`src/rtl/req_priority_encoder_if.sv`:
```
// Request/offer bundle for req_priority_encoder: request pulses in, one encoded
// index out per valid/ready handshake.
interface req_priority_encoder_if #(
   parameter int N = 4,
   parameter int W = 2
);
   logic [N-1:0] req_i;
   logic         ready_i;
   logic         valid_o;
   logic [W-1:0] idx_o;
   logic [N-1:0] onehot_o;
   logic [N-1:0] pending_o;
   logic         busy_o;

   // Event sources and the consumer drive through master.
   modport master (
      output req_i, ready_i,
      input  valid_o, idx_o, onehot_o, pending_o, busy_o
   );

   modport slave (
      input  req_i, ready_i,
      output valid_o, idx_o, onehot_o, pending_o, busy_o
   );
endinterface

```
`src/rtl/req_priority_encoder.sv`:
```
// Serialises multi-hot request pulses into a stream of binary indices, lowest
// index first, offered one per valid/ready handshake.
module req_priority_encoder #(
   parameter int N = 4,
   parameter int W = 2
) (
   input  logic                  clk,
   input  logic                  rst_n,
   req_priority_encoder_if.slave bus
);

   typedef enum logic {IDLE, OFFER} state_t;

   state_t       state_p1, state_nxt;
   logic [W-1:0] idx_p1, idx_nxt;
   logic [N-1:0] onehot_p1, onehot_nxt;
   logic [N-1:0] pending_p1, pending_nxt;

   logic [N-1:0] cand;
   logic [N-1:0] sel;
   logic [W-1:0] sel_idx;
   logic         load;

   function automatic logic [N-1:0] lowest_onehot(input logic [N-1:0] v);
      return v & (~v + N'(1));
   endfunction

   function automatic logic [W-1:0] lowest_index(input logic [N-1:0] v);
      logic [W-1:0] r;
      r = '0;
      for (int k = N - 1; k >= 0; k--) begin
         if (v[k]) r = W'(k);
      end
      return r;
   endfunction

   assign cand    = pending_p1 | bus.req_i;
   assign sel     = lowest_onehot(cand);
   assign sel_idx = lowest_index(cand);

   always_comb begin
      state_nxt   = state_p1;
      idx_nxt     = idx_p1;
      onehot_nxt  = onehot_p1;
      load        = 1'b0;
      case (state_p1)
         IDLE: begin
            if (cand != '0) begin
               load      = 1'b1;
               state_nxt = OFFER;
            end
         end
         OFFER: begin
            if (bus.ready_i) begin
               if (cand != '0) begin
                  load = 1'b1;
               end else begin
                  // idx is deliberately held; only the one-hot echo is cleared.
                  onehot_nxt = '0;
                  state_nxt  = IDLE;
               end
            end
         end
         default: state_nxt = IDLE;
      endcase
      if (load) begin
         idx_nxt    = sel_idx;
         onehot_nxt = sel;
      end
      pending_nxt = cand & ~(load ? sel : '0);
   end

   // ---- stage p1: offer register and pending set ----
   always_ff @(posedge clk or negedge rst_n) begin
      if (!rst_n) begin
         state_p1   <= IDLE;
         idx_p1     <= '0;
         onehot_p1  <= '0;
         pending_p1 <= '0;
      end else begin
         state_p1   <= state_nxt;
         idx_p1     <= idx_nxt;
         onehot_p1  <= onehot_nxt;
         pending_p1 <= pending_nxt;
      end
   end

   assign bus.valid_o   = (state_p1 == OFFER);
   assign bus.idx_o     = idx_p1;
   assign bus.onehot_o  = onehot_p1;
   assign bus.pending_o = pending_p1;
   assign bus.busy_o    = bus.valid_o | (|pending_p1);

endmodule

```
`src/flat_wrapper.sv`:
```
// flat-port wrapper written by rule: the top's interface ports become plain ports
module req_priority_encoder_flat 
#(
   parameter int N = 4,
   parameter int W = 2
)
  (clk, rst_n, bus_req_i, bus_ready_i, bus_valid_o, bus_idx_o, bus_onehot_o, bus_pending_o, bus_busy_o);
  req_priority_encoder_if #(.N(N), .W(W)) bus_i ();
  input  logic clk;
  input  logic rst_n;
  input wire logic [$bits(bus_i.req_i)-1:0] bus_req_i;
  input wire logic [$bits(bus_i.ready_i)-1:0] bus_ready_i;
  output wire logic [$bits(bus_i.valid_o)-1:0] bus_valid_o;
  output wire logic [$bits(bus_i.idx_o)-1:0] bus_idx_o;
  output wire logic [$bits(bus_i.onehot_o)-1:0] bus_onehot_o;
  output wire logic [$bits(bus_i.pending_o)-1:0] bus_pending_o;
  output wire logic [$bits(bus_i.busy_o)-1:0] bus_busy_o;
  assign bus_i.req_i = bus_req_i;
  assign bus_i.ready_i = bus_ready_i;
  assign bus_valid_o = bus_i.valid_o;
  assign bus_idx_o = bus_i.idx_o;
  assign bus_onehot_o = bus_i.onehot_o;
  assign bus_pending_o = bus_i.pending_o;
  assign bus_busy_o = bus_i.busy_o;
  req_priority_encoder #(.N(N), .W(W)) u_core (.clk(clk), .rst_n(rst_n), .bus(bus_i));
endmodule
```
`config.mk`:
```
export PLATFORM = asap7
export DESIGN_NAME = req_priority_encoder_flat
export DESIGN_NICKNAME = d
export VERILOG_FILES = /design/src/rtl/req_priority_encoder_if.sv /design/src/rtl/req_priority_encoder.sv /design/src/flat_wrapper.sv
export SDC_FILE = /design/constraint.sdc
export NUM_CORES = 1
export LEC_CHECK = 0
export ABC_AREA = 1
export BUFFER_PORTS_ARGS = -buffer_cell BUFx2_ASAP7_75t_R
export CORE_MARGIN = 1.2
export CORE_UTILIZATION = 40
export CORNER = WC
export DETAILED_ROUTE_END_ITERATION = 10
export REMOVE_ABC_BUFFERS = 1
export SLEW_MARGIN = 20
export SYNTH_ARGS = -nofsm -noshare
export SYNTH_HDL_FRONTEND = slang
export SYNTH_SLANG_ARGS = --single-unit
```
`constraint.sdc`:
```
# times in ps, capacitances in fF
create_clock -name clk -period 305 [get_ports clk]
set_input_delay 0 -clock clk [delete_from_list [all_inputs] [get_ports clk]]
set_output_delay 0 -clock clk [all_outputs]
set_load 5 [all_outputs]
```
==> results of run 1 <==
## flip-flops by register name, summed over array words and instances, names as in the netlist
name                  flops
u_core.bus.onehot_o       4
u_core.bus.pending_o      4
u_core.bus.idx_o          2
u_core.bus.valid_o        1
## routing by layer
metal,share of wire,vias up,global-route usage
M5,0.082,0,0.03077
M6,0,0,0
M4,0.069,17,0.01917
M3,0.45,39,0.08249
M2,0.40,341,0.09091
M7,0,-,0
M1,-,268,-
## repair_timing
item,in CTS,in global routing
gates resized for setup,2,1
setup buffers,2,2
hold endpoints to repair,14,0
hold buffers,6,0
pin swaps,1,3
endpoints found under the setup margin,1,4
## power groups by stage
stage	logic, mW	registers (mW)	clock network (mW)
floorplan	0.0112	0.0295	0
global placement	0.0165	0.0296	0
detailed placement	0.0165	0.0296	0
CTS	0.0181	0.0289	0.0216
global route	0.0193	0.0290	0.0230
finish	0.0183	0.0289	0.0214
## cell type report
type                    instances  area (sq um)  share of cell area
clock buffers                   4        0.2916             0.02265
inverters                      15        0.8019             0.06229
multi-input cells              37         3.951              0.3069
flip-flops and latches         11         4.170              0.3239
well taps                      32        0.9331             0.07248
tie cells                      11        0.4811             0.03737
repair buffers                 30         2.245              0.1744
## worst register-to-register path: cells and delay by family (launching register included)
family	cells	stage delay, ps
AOI/OAI and AO/OA	2	39
DFF	1	118
buffers and inverters	1	45
and+or+nand+nor	3	61
## cell families after synthesis
family	Yosys count	share of synthesized area
simple gates	26	0.2979
compound gates	11	0.1391
other cells	1	0.004910
flops	11	0.4681
buf+inv	15	0.09002
## cell usage after synthesis, drive strengths merged
cell | number | area (sq um)
OA21 | 1 | 0.1021
DFFASRHQN | 11 | 4.170
AO21 | 1 | 0.08748
NAND2 | 11 | 1.021
AND2 | 2 | 0.1750
AOI21 | 3 | 0.3499
TIEHI | 1 | 0.04374
OAI21 | 6 | 0.6998
INV | 15 | 0.8019
NOR2 | 10 | 1.166
OR3 | 2 | 0.1750
OR5 | 1 | 0.1166
## stage by stage
step                      setup slack, ps    util  total power [mW]  instances
after floorplan                     8.352       -           0.04070         74
after global placement              11.12  0.5887           0.04612        127
final                               2.874  0.6417           0.06864        140
after global routing               -7.846  0.6417           0.07140        140
after CTS                           1.522  0.6315           0.06864        138
after detailed placement            11.05  0.5887           0.04608        127
## worst paths after layout
path | start | to | slack [ps]
max | u_core.bus.pending_o[2]$_DFF_PN0_ | bus_busy_o | 3
min in group asynchronous | rst_n | u_core.bus.pending_o[3]$_DFF_PN0_ | 8
min reg2reg | u_core.bus.onehot_o[0]$_DFFE_PN0P_ | u_core.bus.onehot_o[0]$_DFFE_PN0P_ | 81
max in group asynchronous | rst_n | u_core.bus.onehot_o[1]$_DFFE_PN0P_ | 269
min | bus_req_i[3] | u_core.bus.pending_o[3]$_DFF_PN0_ | 2
max reg2reg | u_core.bus.pending_o[1]$_DFF_PN0_ | u_core.bus.idx_o[0]$_DFFE_PN0P_ | 11
==> reports/qor.yml, run 1 <==
max_freq_mhz: 3310
syn-cell-area_sq_um: 8.908
num_rows: 16
critPathMaxStageDelay_ps: 109
insertedDiodeCount: 0
gp_congestion: 0.4671
nets: 116
boundaryPins: 19
crit_fanout: 3
syn_area_per_cell_sq_um: 0.1392
tightest_slew_ps: 79.55
grt_max_degree: 12
grt.total_usage: 0.04528
p_seq_frac: 0.421
n_fill_cell: 114
grt_pass1_vias: 659
p_int_mw: 0.04429
fin_area_sq_um: 12.87
holdWs_ps: 2.050
worst-setup-path-type: "reg2out"
ys_ff_latch: 11
insertion_delay_ps: 59
finalHoldViolCount: 0
net-switching-power_mw: 0.02422
final_cell_mix: "30 x BUFx2, 11 x INVx1, 11 x DFFASRHQNx1, 11 x TIEHIx1, 9 x NAND2x1"
fin_crit_sh: 0.9906
root_buffer: "BUFx2"
yosysSeqAreaShare: 0.4681
vdd_ir_drop_max_mv: 2.022
crit_arrival_ps: 302
initial_core_util: 0.4440
coreArea_sq_um: 20.06
die_w_microns: 7.119
cts.sinks: 11
cts_buffers: 3
clockBufferDepth: 2
leakage_nw: 130.4
syn_to_final_growth_pct: 44.52
ant_nets: 0
tritoncts: "built"
pwr-share-clk: 0.312
wirelength_microns: 159
worstSetupEndpointType: "output port"
finalCriticalPeriod_ps: 302.1
worst_ep_required_time_ps: 305
holdPathStages: 4
reg2reg_depth: 6
syn_inst: 64
outcome: "complete, no violations"
cts-htree-levels: 1
port_buffers: 18
dr.first_iter.drc_count: 5
powerDensity_nw_per_um2: 5332
routedWlPerCell_microns: 1.136
dp_hpwl_microns: 132.1
grt_pass1_wl_microns: 280
final_max_slew_viol_count: 0
rsz0062_at_grt: "yes"
max-cap-violations: 0
relSlewSlack: 0.7514
vias_per_cell: 4.750
dr_wl_m4_microns: 11
critPathLaunchType: "register"
crit_chain: "INVx4 -> OR5x1 -> BUFx3"
first_pass_iters: 2
hold_class: "in2reg"
worst-path-buf-inv: 2
crit_cells: 3
wl_m2_microns: 63
combPwrFrac: 0.266
dieHeight_microns: 7.119
drc: 0
m3_length_microns: 71
ys_types: 18
crit_path_top_delay_cell: "DFFASRHQNx1"
dieArea_sq_um: 50.68
final_common_cell: "BUFx2"
drive_gt1_frac: 0.4444
cpLargestDelayFamily: "flip-flops"
finalSetupViolCount: 0
gr-total-overflow: 0
vias: 665
fin_skew_ps: 4.171
setup_tns_ps: 0
dpl_cell_area_sq_um: 11.81
path_clk_slew_ps: 33
yosys_warnings: 1
sw_frac_of_total: 0.3528
Power figures use the tool's default switching activity.
==> run 2, diff against run 1 <==
Settings changed: ABC_AREA 1 to not set, CORE_MARGIN 1.2 to 1.
==> run 2 against run 1 <==
The flow now finishes with violations (negative setup slack); setup slack worse by 5.5 ps; global-route usage up 1.1 points; routed wire length is 12% higher; first-iteration DRC count grew 60%; critical path type is now reg2reg; largest cell class unchanged; largest power group unchanged.
==> reports/qor.yml, run 2 <==
yosys_warnings: 1  # unchanged
violations: "negative setup slack"
vdd_ir_drop_max_mv: 2.602  # was 2.022 mV
first_pass_iters: 3  # was 2
worst-setup-path-type: "reg2reg"  # was reg2out
gp_congestion: 0.4729  # was 0.4671
initial_core_util: 0.4309  # was 0.4440
tritoncts: "built"  # unchanged
vias_per_cell: 5.021  # was 4.750
drc: 0  # unchanged
hold_class: "in2async"  # was in2reg
final_common_cell: "BUFx2"  # unchanged
synthXorXnorAreaFrac: 0  # unchanged
port_buffers: 18  # unchanged
fin_cells: 143  # was 140
yosys.cell_count.top_type: "INVx1"
critPathLaunchType: "register"  # unchanged
die_w_microns: 6.621  # was 7.119 microns
ys_types: 24  # was 18
grt_max_degree: 12  # unchanged
synth-compound-area-share: 0.2184  # was 0.1391
leakage_nw: 142.9  # was 130.4 nW
insertion_delay_ps: 59  # about the same
seq_area_sq_um: 4.170  # unchanged
routedWlPerCell_microns: 1.245  # was 1.136 microns
worst_ep_required_time_ps: 336  # was 305 ps
coreArea_sq_um: 19.83  # was 20.06 sq um
wirelength_microns: 178  # was 159 microns
setup_tns_ps: -3.245  # was 0 ps
tightest_slew_ps: 74.25  # was 79.55 ps
synth_top_area_share: 0.4881  # was 0.4681
syn_area_per_cell_sq_um: 0.1424  # was 0.1392 sq um
placedCellCount: 127  # unchanged
grt_pass1_vias: 714  # was 659
holdWs_ps: 6.727  # was 2.050 ps
insertedDiodeCount: 0  # unchanged
finalHoldViolCount: 0  # unchanged
syn_inst: 60  # was 64
rsz0062_at_grt: "yes"  # unchanged
synth-async-reset-ratio: 1.000  # unchanged
grt_pass1_wl_microns: 300  # was 280 microns
grt.total_usage: 0.05664  # was 0.04528
final_cell_mix: "35 x BUFx2, 12 x INVx1, 11 x DFFASRHQNx1, 11 x TIEHIx1, 6 x BUFx3"  # was 30 x BUFx2, 11 x INVx1, 11 x DFFASRHQNx1, 11 x TIEHIx1, 9 x NAND2x1
powerDensity_nw_per_um2: 5273  # was 5332 nW/um^2
max-cap-violations: 0  # unchanged
boundaryPins: 19  # unchanged
synth_comb_area_leader: "compound AO/OA/AOI/OAI gates"  # was simple AND/OR/NAND/NOR gates
finalCriticalPeriod_ps: 307.7  # was 302.1 ps
synth-adder-area-share: 0  # unchanged
outcome: "finished, violations left"  # was complete, no violations
cts-htree-levels: 1  # unchanged
ys_ff_latch: 11  # unchanged
final_max_slew_viol_count: 0  # unchanged
dieHeight_microns: 6.621  # was 7.119 microns
synth-simple-area-share: 0.1928  # was 0.2979
fin_crit_sh: 1.009  # was 0.9906
ant_nets: 0  # unchanged
cts.sinks: 11  # unchanged
ys_top_cells_by_area: "DFFASRHQNx1 49%, INVx1 6.7%, OA21x2 4.8%"  # was DFFASRHQNx1 47%, NAND2x1 9.8%, NOR2x2 8.2%
num_rows: 16  # unchanged
fin_skew_ps: 4.159  # was 4.171 ps
yosys.area.top_type: "DFFASRHQNx1"  # unchanged
finalSetupViolCount: 2  # was 0
syn-cell-area_sq_um: 8.544  # was 8.908 sq um
worstSetupEndpointType: "register"  # was output port
drive_gt1_frac: 0.5766  # was 0.4444
multi_input_area_sq_um: 3.835  # was 3.951 sq um
relSlewSlack: 0.7680  # was 0.7514
yosysSeqAreaShare: 0.4881  # was 0.4681
dr.first_iter.drc_count: 8  # was 5
dieArea_sq_um: 43.84  # was 50.68 sq um
crit_fanout: 4  # was 3
fin_area_sq_um: 13.33  # was 12.87 sq um
fin_ws_ps: -2.665  # was 2.874 ps
root_buffer: "BUFx2"  # unchanged
nets: 119  # was 116
gr-total-overflow: 0  # unchanged
crit_arrival_ps: 339  # was 302 ps
ys.flop_type: "DFFASRHQNx1"  # unchanged
dp_hpwl_microns: 137.5  # was 132.1 microns
clockBufferDepth: 2  # unchanged
syn_to_final_growth_pct: 55.97  # was 44.52%
vias: 718  # was 665
cts_buffers: 3  # unchanged
synth_commonest_cells: "13 x INVx1, 11 x DFFASRHQNx1, 4 x AND2x2, 4 x OA21x2"  # was 11 x DFFASRHQNx1, 11 x INVx1, 10 x NAND2x1
n_fill_cell: 117  # was 114
path_clk_slew_ps: 32  # was 33 ps
max_freq_mhz: 3250  # was 3310 MHz
dpl_cell_area_sq_um: 11.74  # was 11.81 sq um
[run 2: cell count changes in the layout (fill, tap and decap cells not counted), sizes merged, moves of 3 or more]
cell   change
AO21       +3
BUF        +7
NAND2      -8
NOR2       -8
OA21       +3
OAI21      -6
[run 2: worst max-delay path: stages (launching register included)]
cell and delay (ps):
DFFASRHQNx1 94, BUFx3 35, INVx3 10, OR4x1 66, NOR2x2 25, AO221x2 50
[run 2: through the flow]
stage / utilization / total power [mW] / setup slack [ps]
2_1_floorplan: - / 0.04148 / -28.19
3_3_place_gp: 0.5919 / 0.04715 / 8.094
3_5_place_dp: 0.5919 / 0.04722 / 4.344
4_1_cts: 0.6485 / 0.07038 / -6.638
5_1_grt: 0.6721 / 0.07307 / -10.67
6_report: 0.6721 / 0.07027 / -2.665
[run 2: cell families after synthesis]
| logic type | count (synthesis) |
|---|---|
| buffers and inverters | 17 |
| AOI/OAI and AO/OA | 16 |
| and+or+nand+nor | 15 |
| DFF | 11 |
| other | 1 |
[run 2: what timing repair did]
item                                    CTS  global route
setup buffers                             3             2
hold buffers                              7             0
resized for setup                         2             6
endpoints found under the setup margin    2             4
hold endpoints to repair                 16             0
[run 2: layer usage]
| metal | track usage | up-vias | routed length, microns |
|---|---|---|---|
| M1 | - | 289 | - |
| M2 | 0.1123 | 376 | 62 |
| M3 | 0.1078 | 38 | 86 |
| M4 | 0.02157 | 15 | 16 |
| M5 | 0.03815 | 0 | 13 |
| M6 | 0 | 0 | 0 |
| M7 | 0 | - | 0 |
[run 2: layout make-up]
type | instances | area share
Clock buffer | 4 | 0.02188
Inverter | 17 | 0.06236
Multi-Input combinational cell | 31 | 0.2877
Sequential cell | 11 | 0.3129
Tap cell | 32 | 0.07002
Tie cell | 11 | 0.03611
Timing Repair Buffer | 37 | 0.2090
[run 2: path summary, 6_finish.rpt]
path,end,cells past startpoint,start,slack (ps)
worst max register to register,u_core.bus.onehot_o[3]$_DFFE_PN0P_,5,u_core.bus.pending_o[0]$_DFF_PN0_,-3
worst min register to register,u_core.bus.idx_o[0]$_DFFE_PN0P_,1,u_core.bus.idx_o[0]$_DFFE_PN0P_,89
max in group asynchronous,u_core.bus.onehot_o[3]$_DFFE_PN0P_,4,rst_n,272
worst max-delay path,u_core.bus.onehot_o[3]$_DFFE_PN0P_,5,u_core.bus.pending_o[0]$_DFF_PN0_,-3
min in group clk,u_core.bus.idx_o[1]$_DFFE_PN0P_,4,bus_ready_i,8
worst min-delay path,u_core.bus.pending_o[1]$_DFF_PN0_,4,rst_n,7
[run 2: where the power goes]
part           internal (mW)  switching, mW  total, mW
logic                0.00838         0.0112     0.0197
clock network         0.0103         0.0110     0.0213
registers             0.0281        0.00115     0.0292
total                 0.0468         0.0234     0.0703
